$ cat src/rtl/servo_motor_pkg.sv
// Shared types and constants for the servo/motor command sequencer.
// Holds the ramp FSM state encoding, the command byte layout, the default
// failsafe targets and the servo target clamp helper.
package servo_motor_pkg;

    // Command byte layout: bit 7 picks the channel, bits 6:0 carry the target.
    localparam int unsigned CH_SEL_BIT = 32'd7;
    localparam int unsigned DUTY_W     = 32'd7;

    // Default failsafe targets: servo centred, motor stopped.
    localparam logic [6:0] SERVO_SAFE_DEF = 7'd64;
    localparam logic [6:0] MOTOR_SAFE_DEF = 7'd0;

    // Ramp sequencer: wait for a tick, step the motor, then step the servo.
    typedef enum logic [1:0] {
        IDLE   = 2'd0,
        STEP_M = 2'd1,
        STEP_S = 2'd2
    } seq_state_t;

    // Clamp a requested servo target into the accepted window [lo, hi].
    function automatic logic [6:0] clamp_servo(
        input logic [6:0] req,
        input logic [6:0] lo,
        input logic [6:0] hi
    );
        logic [6:0] res;
        if (req < lo) begin
            res = lo;
        end else if (req > hi) begin
            res = hi;
        end else begin
            res = req;
        end
        return res;
    endfunction

endpackage

$ cat src/rtl/servo_motor_sequencer_slew_step.sv
// slew_step: one bounded ramp step from the current duty toward a target.
// Purely combinational; the sequencer time-shares a single instance between
// the motor and servo channels.
module slew_step
    import servo_motor_pkg::*;
(
    input  logic [DUTY_W-1:0] current,
    input  logic [DUTY_W-1:0] target,
    input  logic [DUTY_W-1:0] step,
    output logic [DUTY_W-1:0] next
);

    logic signed [7:0] diff_s;
    logic        [7:0] mag_s;

    // Snap to target when within one step, otherwise move one step toward it.
    // Moving by a full step only happens when the target is more than a step
    // away, so the 7-bit sum/difference can never wrap outside 0..127.
    always_comb begin
        diff_s = $signed({1'b0, target}) - $signed({1'b0, current});
        if (diff_s[7]) begin
            mag_s = 8'd0 - diff_s;
        end else begin
            mag_s = diff_s;
        end
        if (mag_s <= {1'b0, step}) begin
            next = target;
        end else if (diff_s[7]) begin
            next = current - step;
        end else begin
            next = current + step;
        end
    end

endmodule

$ cat src/rtl/servo_motor_sequencer.sv
// servo_motor_sequencer: decodes command bytes into per-channel targets and
// slews the applied motor/servo duties toward them, one bounded step per
// channel per ramp tick, pulsing a load strobe whenever a duty changes.
// Optional feature macro: SERVO_MOTOR_WDT_EN builds in the command watchdog
// that forces both channels to their safe targets when commands stop.
module servo_motor_sequencer
    import servo_motor_pkg::*;
#(
    parameter logic [16:0] RAMP_DIV   = 17'd5000,
    parameter logic [6:0]  STEP       = 7'd2,
    parameter logic [6:0]  SERVO_MIN  = 7'd10,
    parameter logic [6:0]  SERVO_MAX  = 7'd118,
    parameter logic [6:0]  SERVO_SAFE = SERVO_SAFE_DEF,
    parameter logic [6:0]  MOTOR_SAFE = MOTOR_SAFE_DEF,
    parameter logic [31:0] WDT_CYCLES = 32'd5_000_000
) (
    input  logic       clk,
    input  logic       clr_n,
    input  logic [7:0] control_val,
    input  logic       data_ready,
    output logic [6:0] motor_duty,
    output logic [6:0] servo_duty,
    output logic       motor_load,
    output logic       servo_load,
    output logic       failsafe,
    output logic       busy
);

    logic [16:0]       tick_cnt_r;
    logic              tick_s;
    seq_state_t        state_r;
    seq_state_t        state_nxt_s;
    logic [6:0]        motor_tgt_r;
    logic [6:0]        servo_tgt_r;
    logic [6:0]        motor_duty_r;
    logic [6:0]        servo_duty_r;
    logic              motor_load_r;
    logic              servo_load_r;
    logic              failsafe_r;
    logic [6:0]        slew_cur_s;
    logic [6:0]        slew_tgt_s;
    logic [6:0]        slew_next_s;
    logic              cmd_servo_s;
    logic [6:0]        cmd_val_s;
    logic [6:0]        cmd_servo_tgt_s;
    logic              wdt_hit_s;

    assign tick_s          = (tick_cnt_r == (RAMP_DIV - 17'd1));
    assign cmd_servo_s     = control_val[CH_SEL_BIT];
    assign cmd_val_s       = control_val[DUTY_W-1:0];
    assign cmd_servo_tgt_s = clamp_servo(cmd_val_s, SERVO_MIN, SERVO_MAX);

    // Ramp tick prescaler: free-running 0..RAMP_DIV-1, tick at terminal count.
    always_ff @(posedge clk or negedge clr_n) begin
        if (!clr_n) begin
            tick_cnt_r <= 17'd0;
        end else if (tick_s) begin
            tick_cnt_r <= 17'd0;
        end else begin
            tick_cnt_r <= tick_cnt_r + 17'd1;
        end
    end

    // Sequencer state register.
    always_ff @(posedge clk or negedge clr_n) begin
        if (!clr_n) begin
            state_r <= IDLE;
        end else begin
            state_r <= state_nxt_s;
        end
    end

    // Next-state logic and steering of the shared slew stepper.
    always_comb begin
        state_nxt_s = state_r;
        slew_cur_s  = motor_duty_r;
        slew_tgt_s  = motor_tgt_r;
        case (state_r)
            IDLE: begin
                if (tick_s) begin
                    state_nxt_s = STEP_M;
                end else begin
                    state_nxt_s = IDLE;
                end
            end
            STEP_M: begin
                state_nxt_s = STEP_S;
            end
            STEP_S: begin
                state_nxt_s = IDLE;
                slew_cur_s  = servo_duty_r;
                slew_tgt_s  = servo_tgt_r;
            end
            default: begin
                state_nxt_s = IDLE;
            end
        endcase
    end

    slew_step u_slew_step (
        .current (slew_cur_s),
        .target  (slew_tgt_s),
        .step    (STEP),
        .next    (slew_next_s)
    );

    // Applied duties and their load strobes; a strobe marks the first cycle a
    // changed duty is visible, so an unchanged step produces no strobe.
    always_ff @(posedge clk or negedge clr_n) begin
        if (!clr_n) begin
            motor_duty_r <= MOTOR_SAFE;
            servo_duty_r <= SERVO_SAFE;
            motor_load_r <= 1'b0;
            servo_load_r <= 1'b0;
        end else begin
            if (state_r == STEP_M) begin
                motor_duty_r <= slew_next_s;
                motor_load_r <= (slew_next_s != motor_duty_r);
            end else begin
                motor_load_r <= 1'b0;
            end
            if (state_r == STEP_S) begin
                servo_duty_r <= slew_next_s;
                servo_load_r <= (slew_next_s != servo_duty_r);
            end else begin
                servo_load_r <= 1'b0;
            end
        end
    end

`ifdef SERVO_MOTOR_WDT_EN
    logic [31:0] idle_cnt_r;

    // Command idle counter: cleared by every command, saturates at timeout.
    always_ff @(posedge clk or negedge clr_n) begin
        if (!clr_n) begin
            idle_cnt_r <= 32'd0;
        end else if (data_ready) begin
            idle_cnt_r <= 32'd0;
        end else if (idle_cnt_r != (WDT_CYCLES - 32'd1)) begin
            idle_cnt_r <= idle_cnt_r + 32'd1;
        end else begin
            idle_cnt_r <= idle_cnt_r;
        end
    end

    assign wdt_hit_s = (idle_cnt_r == (WDT_CYCLES - 32'd1));
`else
    // Without the watchdog the timeout never fires; the timeout parameter is
    // still part of the interface so both builds share one parameter list.
    assign wdt_hit_s = (WDT_CYCLES == 32'd0) && 1'b0;
`endif

    // Channel targets and failsafe flag. A command only retargets its own
    // channel and wins over a simultaneous watchdog timeout.
    always_ff @(posedge clk or negedge clr_n) begin
        if (!clr_n) begin
            motor_tgt_r <= MOTOR_SAFE;
            servo_tgt_r <= SERVO_SAFE;
            failsafe_r  <= 1'b0;
        end else if (data_ready) begin
            failsafe_r <= 1'b0;
            if (cmd_servo_s) begin
                servo_tgt_r <= cmd_servo_tgt_s;
            end else begin
                motor_tgt_r <= cmd_val_s;
            end
        end else if (wdt_hit_s) begin
            motor_tgt_r <= MOTOR_SAFE;
            servo_tgt_r <= SERVO_SAFE;
            failsafe_r  <= 1'b1;
        end else begin
            failsafe_r <= failsafe_r;
        end
    end

    assign motor_duty = motor_duty_r;
    assign servo_duty = servo_duty_r;
    assign motor_load = motor_load_r;
    assign servo_load = servo_load_r;
    assign failsafe   = failsafe_r;
    assign busy       = (motor_duty_r != motor_tgt_r) | (servo_duty_r != servo_tgt_r);

endmodule

$ cat config.mk
export PLATFORM = asap7
export DESIGN_NAME = servo_motor_sequencer
export DESIGN_NICKNAME = d
export VERILOG_FILES = /design/src/rtl/servo_motor_pkg.sv /design/src/rtl/servo_motor_sequencer_slew_step.sv /design/src/rtl/servo_motor_sequencer.sv
export SDC_FILE = /design/constraint.sdc
export NUM_CORES = 1
export LEC_CHECK = 0
export BUFFER_PORTS_ARGS = -buffer_cell BUFx2_ASAP7_75t_R
export CORE_ASPECT_RATIO = 1.1
export CORE_MARGIN = 1
export CORE_UTILIZATION = 60
export CORNER = TC
export CTS_BUF_LIST = BUFx4_ASAP7_75t_R
export DETAILED_ROUTE_END_ITERATION = 10
export HOLD_SLACK_MARGIN = 15.0
export PLACE_DENSITY_LB_ADDON = 0.15
export SLEW_MARGIN = 25
export SYNTH_ARGS = -nofsm -noshare
export SYNTH_HDL_FRONTEND = slang
export SYNTH_SLANG_ARGS = --single-unit
export TNS_END_PERCENT = 10
$ cat constraint.sdc
# times in ps, capacitances in fF
create_clock -name clk -period 1160 [get_ports clk]
set_clock_uncertainty 20 [all_clocks]
set_input_delay 232 -clock clk [delete_from_list [all_inputs] [get_ports clk]]
set_output_delay 232 -clock clk [all_outputs]
set_load 0.5 [all_outputs]
==> out/summary.txt, run 1 <==
Status: finished, final reports clean
RSZ-0062 raised after global routing: no
Slew Viols, Final: 0
Worst setup EP type: flip-flop
I/O pin count: 29
Maximum clock path buffer count: 2
Hold_ws: 39.38 ps
Synthesized flop and latch total: 49
Count of different cell masters after synthesis: 38
Clk pin slew, worst setup/hold paths: 28 ps
Crit-path cells: INVx1 -> OA21x2 -> OR2x2 -> INVx3 -> FAx1 -> INVx1 -> NAND3x1 -> AO21x1 -> XNOR2x2 -> AO32x1 -> NAND3x1 -> AOI221x1 -> BUFx3 -> OA211x2 -> OR2x2 -> XNOR2x2 -> OA31x2
Die height: 12.44 um
Drt first pass iters: 4
CP peak stage delay: 127 ps
Synthesized area: 59.44 um^2
DRC: 0
Die W: 11.49 um
CP required: 1184 ps
Leading area contributor after synthesis: DFFASRHQNx1
Via count of the routed design: 4467
Post-Synthesis Cells: 454
Post-layout nets: 527
Final core utilization: 66.69%
Min cycle time layout: 800.1 ps
Final hold vios: 0
Final Setup Violations: 0
Worst Max-Slew Pin Slew: 177.7 ps
Setup repair bufs after CTS: 0
Fillers: 573
Hold Path Class: reg -> reg
MaxCap Viol Count: 0
First-pass GRT wire length: 1941 um
Fin crit share: 68.97%
Total track usage: 10.47%
Critical-path top delay cell: DFFASRHQNx1
Max FO, Critical Path: 35
Most frequent cells in the layout: DFFASRHQNx1, TIEHIx1, AO21x1, INVx1, AND2x2
CTS Buf Count: 5
Layout Cells excl Fill: 592
Rows: 38
Die area: 142.9 um^2
Ys flop type: DFFASRHQNx1
Vias per inst: 7.546
Clock Latency Late Sink: 60 ps
Sequential area share after synthesis: 31.25%
Detailed-placement wirelength estimate: 948.8 um
Lkg Pwr: 52.10 nW
Max transition margin: 44.48%
Crit path kind: reg -> reg
Crit path launch type: flip-flop
CTS tree: done
Post-Place Cells: 584
DRT antenna net count: 0
Pwr Density: 1516 nW/um^2
Ys Warns: 1
Async set-reset flop share out of synthesis: 100.0%
Mean Syn Cell Area: 0.1309 um^2
Area growth, synth to finish: 8.780%
R2R setup slack: 360 ps
Peak Freq: 1.250 GHz
Worst IR Drop VDD: 0.7687 mV
Vias in the first global route: 3915
Placer Congestion: 0.6220
Synth top area share: 31.25%
Area of the core: 96.96 um^2
Total gr overflow: 0
Detailed-route wire length per cell: 2.052 um
# resized after CTS: 0
Buffers on Ports: 27
CP arrival: 824 ps
Clk sink count: 49
Largest cells by area after synthesis: DFFASRHQNx1, AO21x1, XOR2x2
DRT iter0 DRCs: 123
Largest net degree at the start of global routing: 50
WL final: 1215 um
Hold_buf cts: 0
Setup TNS: 0 ps
CTS H-tree lvls: 2
Starting Density: 61.31%
N_diodes: 0
Root buf cell: BUFx4
Proportion of layout cells with a drive suffix above 1: 30.43%
-- critical path, delay by kind of cell, from the launching register on --
kind                     cells  cell delay (ps)
AO/OA/AOI/OAI                6              223
buffers and inverters        4              187
flip-flops                   1              127
AND/OR/NAND/NOR              4              107
XOR/XNOR                     2               67
adder cells (fa/ha/maj)      1               37
-- cells by family after synthesis --
kind of cell	share of synthesized area, %
compound gates	23.64
simple gates	27.18
fa+ha+maj	1.226
flops	31.25
xor+xnor	9.983
other cells	0.1472
buf+inv	6.573
-- through the flow --
step	area [um^2]	worst slack [ps]	power [mW]
after floorplan	61.54	544.0	0.06698
after global placement	63.88	391.7	0.07130
after detailed placement	63.88	376.6	0.07171
after CTS	64.66	372.7	0.09794
after global routing	64.66	343.0	0.1012
final	64.66	359.9	0.09803
-- area by class of cell --
class	count	area [um^2]	share of cell area, %
clock inverter	2	0.1750	0.2706
tap	76	2.216	3.427
inverter	42	1.881	2.909
clock buffer	6	0.6124	0.9470
multi-input combinational	338	36.87	57.02
sequential	49	18.57	28.73
timing repair buffer	29	2.143	3.315
tie	50	2.187	3.382
-- synth_stat cells (16+ instances only) --
cell         number
AND2x2           30
AND3x1           28
AO21x1           46
DFFASRHQNx1      49
INVx1            40
NAND2x1          23
NOR2x1           21
OA21x2           23
OAI21x1          16
OR3x1            22
XNOR2x2          17
XOR2x2           20
-- routing by layer --
layer / part of all wire, % / track usage [%] / vias to the layer above / wire (um)
M1: - / - / 1655 / -
M5: 2.1 / 2.015 / 0 / 26
M6: 0 / 0 / 0 / 0
M3: 50 / 21.58 / 284 / 613
M4: 9.7 / 2.079 / 28 / 118
M7: 0 / 0 / - / 0
M2: 38 / 25.29 / 2500 / 457
-- power by group --
group	total, mW	internal [mW]	switching, mW
clock	0.0270	0.0102	0.0167
sequential	0.0366	0.0341	0.00253
combinational	0.0344	0.0162	0.0182
-- sequential cells by signal, indices dropped and copies added (netlist names) --
| signal | count |
|---|---|
| tick_cnt_r | 17 |
| motor_duty | 7 |
| motor_tgt_r | 7 |
| servo_duty | 7 |
| servo_tgt_r | 7 |
| state_r | 2 |
| motor_load | 1 |
| servo_load | 1 |
-- final timing paths --
path                               startpoint            end  cells after the start
worst max-delay path               state_r[0]     motor_load                     17
worst min-delay path            tick_cnt_r[0]  tick_cnt_r[0]                      0
worst max register to register     state_r[0]     motor_load                     17
worst min register to register  tick_cnt_r[0]  tick_cnt_r[0]                      0
max in group asynchronous               clr_n  servo_duty[6]                      2
min in group asynchronous               clr_n  servo_duty[2]                      2
Power figures use the tool's default switching activity.
==> run 2, diff against run 1 <==
--- a/config.mk
+++ b/config.mk
@@ -8,7 +8,7 @@
 export BUFFER_PORTS_ARGS = -buffer_cell BUFx2_ASAP7_75t_R
 export CORE_ASPECT_RATIO = 1.1
 export CORE_MARGIN = 1
-export CORE_UTILIZATION = 60
+export CORE_UTILIZATION = 57
 export CORNER = TC
 export CTS_BUF_LIST = BUFx4_ASAP7_75t_R
 export DETAILED_ROUTE_END_ITERATION = 10
==> constraint.sdc (replaced) <==
# times in ps, capacitances in fF
create_clock -name clk -period 720 [get_ports clk]
set_clock_uncertainty 20 [all_clocks]
set_input_delay 144 -clock clk [delete_from_list [all_inputs] [get_ports clk]]
set_output_delay 144 -clock clk [all_outputs]
set_load 0.5 [all_outputs]
==> run 2 against run 1 <==
Clock-buffer cell count shrank 1. Non-clock buffer count grew 5. Critical path depth is the same. Cell area grew 1.4%. Hold slack lost 0.98 ps. Sequential share of layout area shrank 0.41 points. Power grew 63%. Setup slack lost 320 ps. Sequential power grew 61%. Core utilization shrank 2.2 points. Highest routed layer unchanged.
==> out/summary.txt, run 2 (synthesis gave the netlist of run 1 again) <==
Reg2Reg Depth: 17 (unchanged)
Max FO, Critical Path: 35 (unchanged)
Die height: 12.71 um (+2.2%)
Reg power frac: 37.0% (-0.3 points)
Die W: 11.74 um (+2.1%)
Hold wc startpoint: tick_cnt_r[0]
Area of the core: 101.8 um^2 (+5.0%)
Final Worst Setup Slack: 42.56 ps (-317.3 ps)
Max reg flops: 17 (unchanged)
Via count of the routed design: 4413 (-1.2%)
Design area: 65.60 um^2 (+1.4%)
Detailed-placement wirelength estimate: 928.2 um (-2.2%)
MaxCap Viol Count: 0 (unchanged)
Switching share of power: 39.23% (+0.99 points)
Hold Path Class: reg -> reg
Setup repair bufs after CTS: 0 (unchanged)
RSZ-0062 raised after global routing: no
Die area: 149.2 um^2 (+4.4%)
Start of the worst register-to-register path: state_r[0]
Hold_buf cts: 0 (unchanged)
Clk sink count: 49 (unchanged)
Internal Pwr Total: 0.09695 mW (+60%)
CP required: 745 ps (-440 ps)
CTS H-tree lvls: 2 (unchanged)
Largest Register: tick_cnt_r
Worst Hold Path EP: tick_cnt_r[0]
Hold Crit Depth: 0 (unchanged)
Max transition margin: 63.06% (+19 points)
# resized after CTS: 0 (unchanged)
Logic pwr share: 35.2% (about the same)
Worst setup EP type: flip-flop
Area growth, synth to finish: 10.35%
Fillers: 584 (+1.9%)
Fin crit share: 94.09% (+25 points)
Footprint of the multi-input gates: 36.87 um^2 (unchanged)
Vias in the first global route: 3945 (+0.77%)
Largest net degree at the start of global routing: 50 (unchanged)
I/O pin count: 29 (unchanged)
Proportion of layout cells with a drive suffix above 1: 31.09% (+0.67 points)
Pwr Density: 2433 nW/um^2 (+61%)
N_diodes: 0 (unchanged)
DRC: 0 (unchanged)
Peak Freq: 1.476 GHz (+18%)
Final hold vios: 0 (unchanged)
Total track usage: 9.921% (-0.55 points)
Min cycle time layout: 677.4 ps (-122.7 ps)
Lkg Pwr: 53.79 nW (+3.3%)
Worst Max-Slew Pin Slew: 118.2 ps (-59.47 ps)
Total gr overflow: 0 (unchanged)
Detailed-route wire length per cell: 1.978 um (-3.6%)
Crit Reg-Reg Endpoint: motor_load
Maximum clock path buffer count: 2 (unchanged)
Clk pin slew, worst setup/hold paths: 30 ps (+2 ps)
DRT iter0 DRCs: 104 (-15%)
DP Area: 64.20 um^2 (+0.50%)
CTS Buf Count: 5 (unchanged)
R2R setup slack: 43 ps (-317 ps)
Clock power share: 27.8% (+0.3 points)
Clock Latency Late Sink: 61 ps (about the same)
Starting Density: 58.40% (-2.9 points)
Final core utilization: 64.45% (-2.2 points)
Worst IR Drop VDD: 1.028 mV (+34%)
Drt first pass iters: 3 (-1)
Root buf cell: BUFx4
Setup TNS: 0 ps (unchanged)
Hold_ws: 38.40 ps (-0.9809 ps)
Rows: 39 (+2.6%)
CTS tree: done
First-pass GRT wire length: 1927 um (-0.72%)
P_sw: 0.06262 mW (+67%)
Final Setup Violations: 0 (unchanged)
Most frequent cells in the layout: DFFASRHQNx1, TIEHIx1, AO21x1, INVx1, AND2x2
WL final: 1185 um (-2.5%)
Crit path launch type: flip-flop
Vias per inst: 7.367 (-2.4%)
Placer Congestion: 0.6098 (-2.0%)
Post-layout nets: 532 (+0.95%)
Slew Viols, Final: 0 (unchanged)
Status: finished, final reports clean
Crit path kind: reg -> reg
CP arrival: 702 ps (-122 ps)
Sequential cell area: 18.57 um^2 (unchanged)
DRT antenna net count: 0 (unchanged)
Place WS: 51.31 ps (-325.2 ps)
Buffers on Ports: 27 (unchanged)
## run 2: cell types whose count changed in the layout (fill, tap and decap cells not counted), sizes merged
cell and delta:
BUF +4, INV +1
## run 2: power by group through the flow
| stage | combinational [mW] | clock (mW) | sequential, mW |
|---|---|---|---|
| floorplan | 0.0483 | 0 | 0.0596 |
| global placement | 0.0542 | 0 | 0.0607 |
| detailed placement | 0.0545 | 0 | 0.0609 |
| CTS | 0.0547 | 0.0448 | 0.0591 |
| global route | 0.0587 | 0.0469 | 0.0593 |
| finish | 0.0561 | 0.0444 | 0.0591 |
## run 2: cell type report
cell class | instances | share of cell area [%]
inverter | 42 | 2.867
timing repair buffer | 34 | 4.557
clock inverter | 3 | 0.4668
tie | 50 | 3.334
tap | 78 | 3.467
multi-input combinational | 338 | 56.21
clock buffer | 5 | 0.7780
sequential | 49 | 28.32
## run 2: stage by stage
stage,std cells,total power [mW]
2_1_floorplan,502,0.1079
3_3_place_gp,589,0.1150
3_5_place_dp,589,0.1154
4_1_cts,597,0.1586
5_1_grt,599,0.1649
6_report,599,0.1596
## run 2: how the worst max path moves through the flow
| stage | startpoint | end | slack, ps | cells after the start |
|---|---|---|---|---|
| 6_report | state_r[0] | motor_load | 43 | 17 |
| 3_5_place_dp | state_r[1] | motor_load | 51 | 17 |
| 4_1_cts | state_r[0] | motor_load | 46 | 17 |
| 3_3_place_gp | state_r[1] | motor_load | 63 | 17 |
| 5_1_grt | state_r[0] | motor_load | 23 | 17 |
| 2_1_floorplan | state_r[1] | servo_duty[1] | 104 | 18 |
## run 2: worst max-delay path: stages, from the launching register on
cell and delay, ps:
DFFASRHQNx1 64, BUFx3 43, AND3x1 38, OR2x2 42, INVx3 22, FAx1 39
INVx1 20, NAND3x1 19, AO21x1 25, XNOR2x2 39, AO32x1 36, NAND3x1 21
AOI221x1 19, BUFx3 45, OA211x2 71, OR2x2 28, XNOR2x2 29, OA31x2 27
## run 2: metal layers
metal,GRT usage [%],wire (um)
M2,24.52,465
M3,19.67,585
M4,2.432,115
M5,1.972,19
M6,0,0
M7,0,0
==> run 3, diff against run 2 <==
--- a/config.mk
+++ b/config.mk
@@ -8,7 +8,7 @@
 export BUFFER_PORTS_ARGS = -buffer_cell BUFx2_ASAP7_75t_R
 export CORE_ASPECT_RATIO = 1.1
 export CORE_MARGIN = 1
-export CORE_UTILIZATION = 57
+export CORE_UTILIZATION = 60
 export CORNER = TC
 export CTS_BUF_LIST = BUFx4_ASAP7_75t_R
 export DETAILED_ROUTE_END_ITERATION = 10
==> constraint.sdc (replaced) <==
# times in ps, capacitances in fF
create_clock -name clk -period 650 [get_ports clk]
set_clock_uncertainty 20 [all_clocks]
set_input_delay 130 -clock clk [delete_from_list [all_inputs] [get_ports clk]]
set_output_delay 130 -clock clk [all_outputs]
set_load 0.5 [all_outputs]
==> run 3 against run 2 <==
Wire length rose by 3.8%. Setup slack got worse by 24 ps. Critical path depth did not move. Non-clock buffer count rose by 2. Global-route usage rose by 0.73 points. Cell count did not move. Die area fell by 4.2%. Highest routed layer unchanged.
==> out/summary.txt, run 3 (synthesis gave the netlist of run 1 again) <==
Status: finished, final reports clean
Most frequent cells in the layout: DFFASRHQNx1, TIEHIx1, AO21x1, INVx1, AND2x2
Clock power share: 26.7% (-1.1 points)
Hold_buf cts: 0 (unchanged)
Hold Path Class: reg -> reg
CP arrival: 655 ps (-47 ps)
CTS tree: done
Proportion of layout cells with a drive suffix above 1: 31.36% (+0.26 points)
Pwr Density: 2651 nW/um^2 (+8.9%)
Worst Max-Slew Pin Slew: 107.9 ps (-10.27 ps)
Max transition margin: 66.27% (+3.2 points)
Clk pin slew, worst setup/hold paths: 28 ps (-2 ps)
Placer Congestion: 0.6273 (+2.9%)
Total track usage: 10.65% (+0.73 points)
Logic pwr share: 35.5% (+0.3 points)
Rows: 38 (-2.6%)
Hold Crit Depth: 0 (unchanged)
Design area: 65.29 um^2 (-0.47%)
DRT antenna net count: 0 (unchanged)
Detailed-route wire length per cell: 2.053 um (+3.8%)
I/O pin count: 29 (unchanged)
Largest Register: tick_cnt_r
Max reg flops: 17 (unchanged)
Clock Latency Late Sink: 60 ps (about the same)
Setup TNS: 0 ps (unchanged)
Clk sink count: 49 (unchanged)
Post-layout nets: 534 (+0.38%)
Reg2Reg Depth: 17 (unchanged)
Vias per inst: 7.452 (+1.2%)
Die height: 12.44 um (-2.1%)
Worst Hold Path EP: tick_cnt_r[0]
Worst IR Drop VDD: 1.167 mV (+13%)
Die area: 142.9 um^2 (-4.2%)
Largest net degree at the start of global routing: 36 (-28%)
Hold wc startpoint: tick_cnt_r[0]
Fin crit share: 97.11% (+3.0 points)
Layout Cells excl Fill: 599 (unchanged)
Worst setup EP type: flip-flop
First-pass GRT wire length: 1959 um (+1.7%)
Min cycle time layout: 631.2 ps (-46.22 ps)
R2R setup slack: 19 ps (-24 ps)
CTS Buf Count: 5 (unchanged)
Peak Freq: 1.584 GHz (+7.3%)
WL final: 1230 um (+3.8%)
N_diodes: 0 (unchanged)
DRT iter0 DRCs: 88 (-15%)
Die W: 11.49 um (-2.1%)
Area growth, synth to finish: 9.835%
Final core utilization: 67.34% (+2.9 points)
DP Area: 64.55 um^2 (+0.55%)
Crit path launch type: flip-flop
# resized after CTS: 0 (unchanged)
RSZ-0062 raised after global routing: no
Lkg Pwr: 53.65 nW (-0.27%)
Setup repair bufs after CTS: 0 (unchanged)
Vias in the first global route: 3951 (+0.15%)
Slew Viols, Final: 0 (unchanged)
Internal Pwr Total: 0.1058 mW (+9.1%)
CTS H-tree lvls: 2 (unchanged)
Total gr overflow: 0 (unchanged)
Switching share of power: 38.84% (-0.39 points)
Root buf cell: BUFx4
Final hold vios: 0 (unchanged)
MaxCap Viol Count: 0 (unchanged)
Detailed-placement wirelength estimate: 978.2 um (+5.4%)
Start of the worst register-to-register path: state_r[0]
Buffers on Ports: 27 (unchanged)
Drt first pass iters: 4 (+1)
Area of the core: 96.96 um^2 (-4.7%)
DRC: 0 (unchanged)
Via count of the routed design: 4464 (+1.2%)
Crit Reg-Reg Endpoint: motor_load
CP required: 674 ps (-71 ps)
P_sw: 0.06722 mW (+7.3%)
Reg power frac: 37.7% (+0.7 points)
Crit path kind: reg -> reg
Starting Density: 61.31% (+2.9 points)
Max FO, Critical Path: 35 (unchanged)
Post-Place Cells: 591 (+0.34%)
Final Setup Violations: 0 (unchanged)
Maximum clock path buffer count: 2 (unchanged)
==> run 3: cell count changes in the layout (fill, tap and decap cells not counted), sizes merged <==
cell	change
BUF	+2
==> run 3: routing by layer <==
| metal | track usage (%) | up-vias | routed length, um |
|---|---|---|---|
| M5 | 2.430 | 0 | 24 |
| M7 | 0 | - | 0 |
| M6 | 0 | 0 | 0 |
| M1 | - | 1669 | - |
| M3 | 22.41 | 325 | 631 |
| M4 | 2.384 | 25 | 131 |
| M2 | 24.62 | 2445 | 443 |
==> run 3: how the worst max path moves through the flow <==
stage | slack [ps] | from | end | cells after the start
2_1_floorplan | 34 | state_r[1] | servo_duty[1] | 18
3_3_place_gp | 41 | state_r[0] | motor_load | 17
3_5_place_dp | 32 | state_r[0] | motor_load | 17
4_1_cts | 27 | state_r[0] | motor_load | 17
5_1_grt | 1 | state_r[0] | motor_load | 17
6_report | 19 | state_r[0] | motor_load | 17
==> run 3: critical path, cell delays in order, from the launching register on <==
cell         delay (ps)
DFFASRHQNx1          63
BUFx3                42
AND3x1               39
OR2x2                28
INVx3                14
FAx1                 35
INVx1                20
NAND3x1              19
AO21x1               25
XNOR2x2              39
AO32x1               36
NAND3x1              22
AOI221x1             23
BUFx6f               35
OA211x2              58
OR2x2                28
XNOR2x2              29
OA31x2               27
==> run 3: power groups by stage <==
stage          clock network, mW  registers (mW)  logic [mW]
3_3_place_gp                   0          0.0671      0.0602
5_1_grt                   0.0491          0.0655      0.0641
4_1_cts                   0.0469          0.0653      0.0610
6_report                  0.0463          0.0653      0.0615
3_5_place_dp                   0          0.0672      0.0609
2_1_floorplan                  0          0.0660      0.0535
==> run 3: layout make-up <==
type                    instances  area, um^2
multi-input cells             338       36.87
inverters                      42       1.881
flip-flops and latches         49       18.57
clock buffers                   5      0.5103
clock inverters                 3      0.2333
well taps                      76       2.216
tie cells                      50       2.187
repair buffers                 36       2.814
fillers                       559       31.67
==> run 3: stage by stage <==
stage | worst slack, ps | total power [mW] | hold WS (ps)
finish | 18.78 | 0.1731 | 38.98
detailed placement | 31.97 | 0.1281 | 37.28
CTS | 27.03 | 0.1732 | 38.95
global placement | 40.86 | 0.1273 | 36.33
floorplan | 33.99 | 0.1195 | 35.10
global route | 1.336 | 0.1787 | 40.65
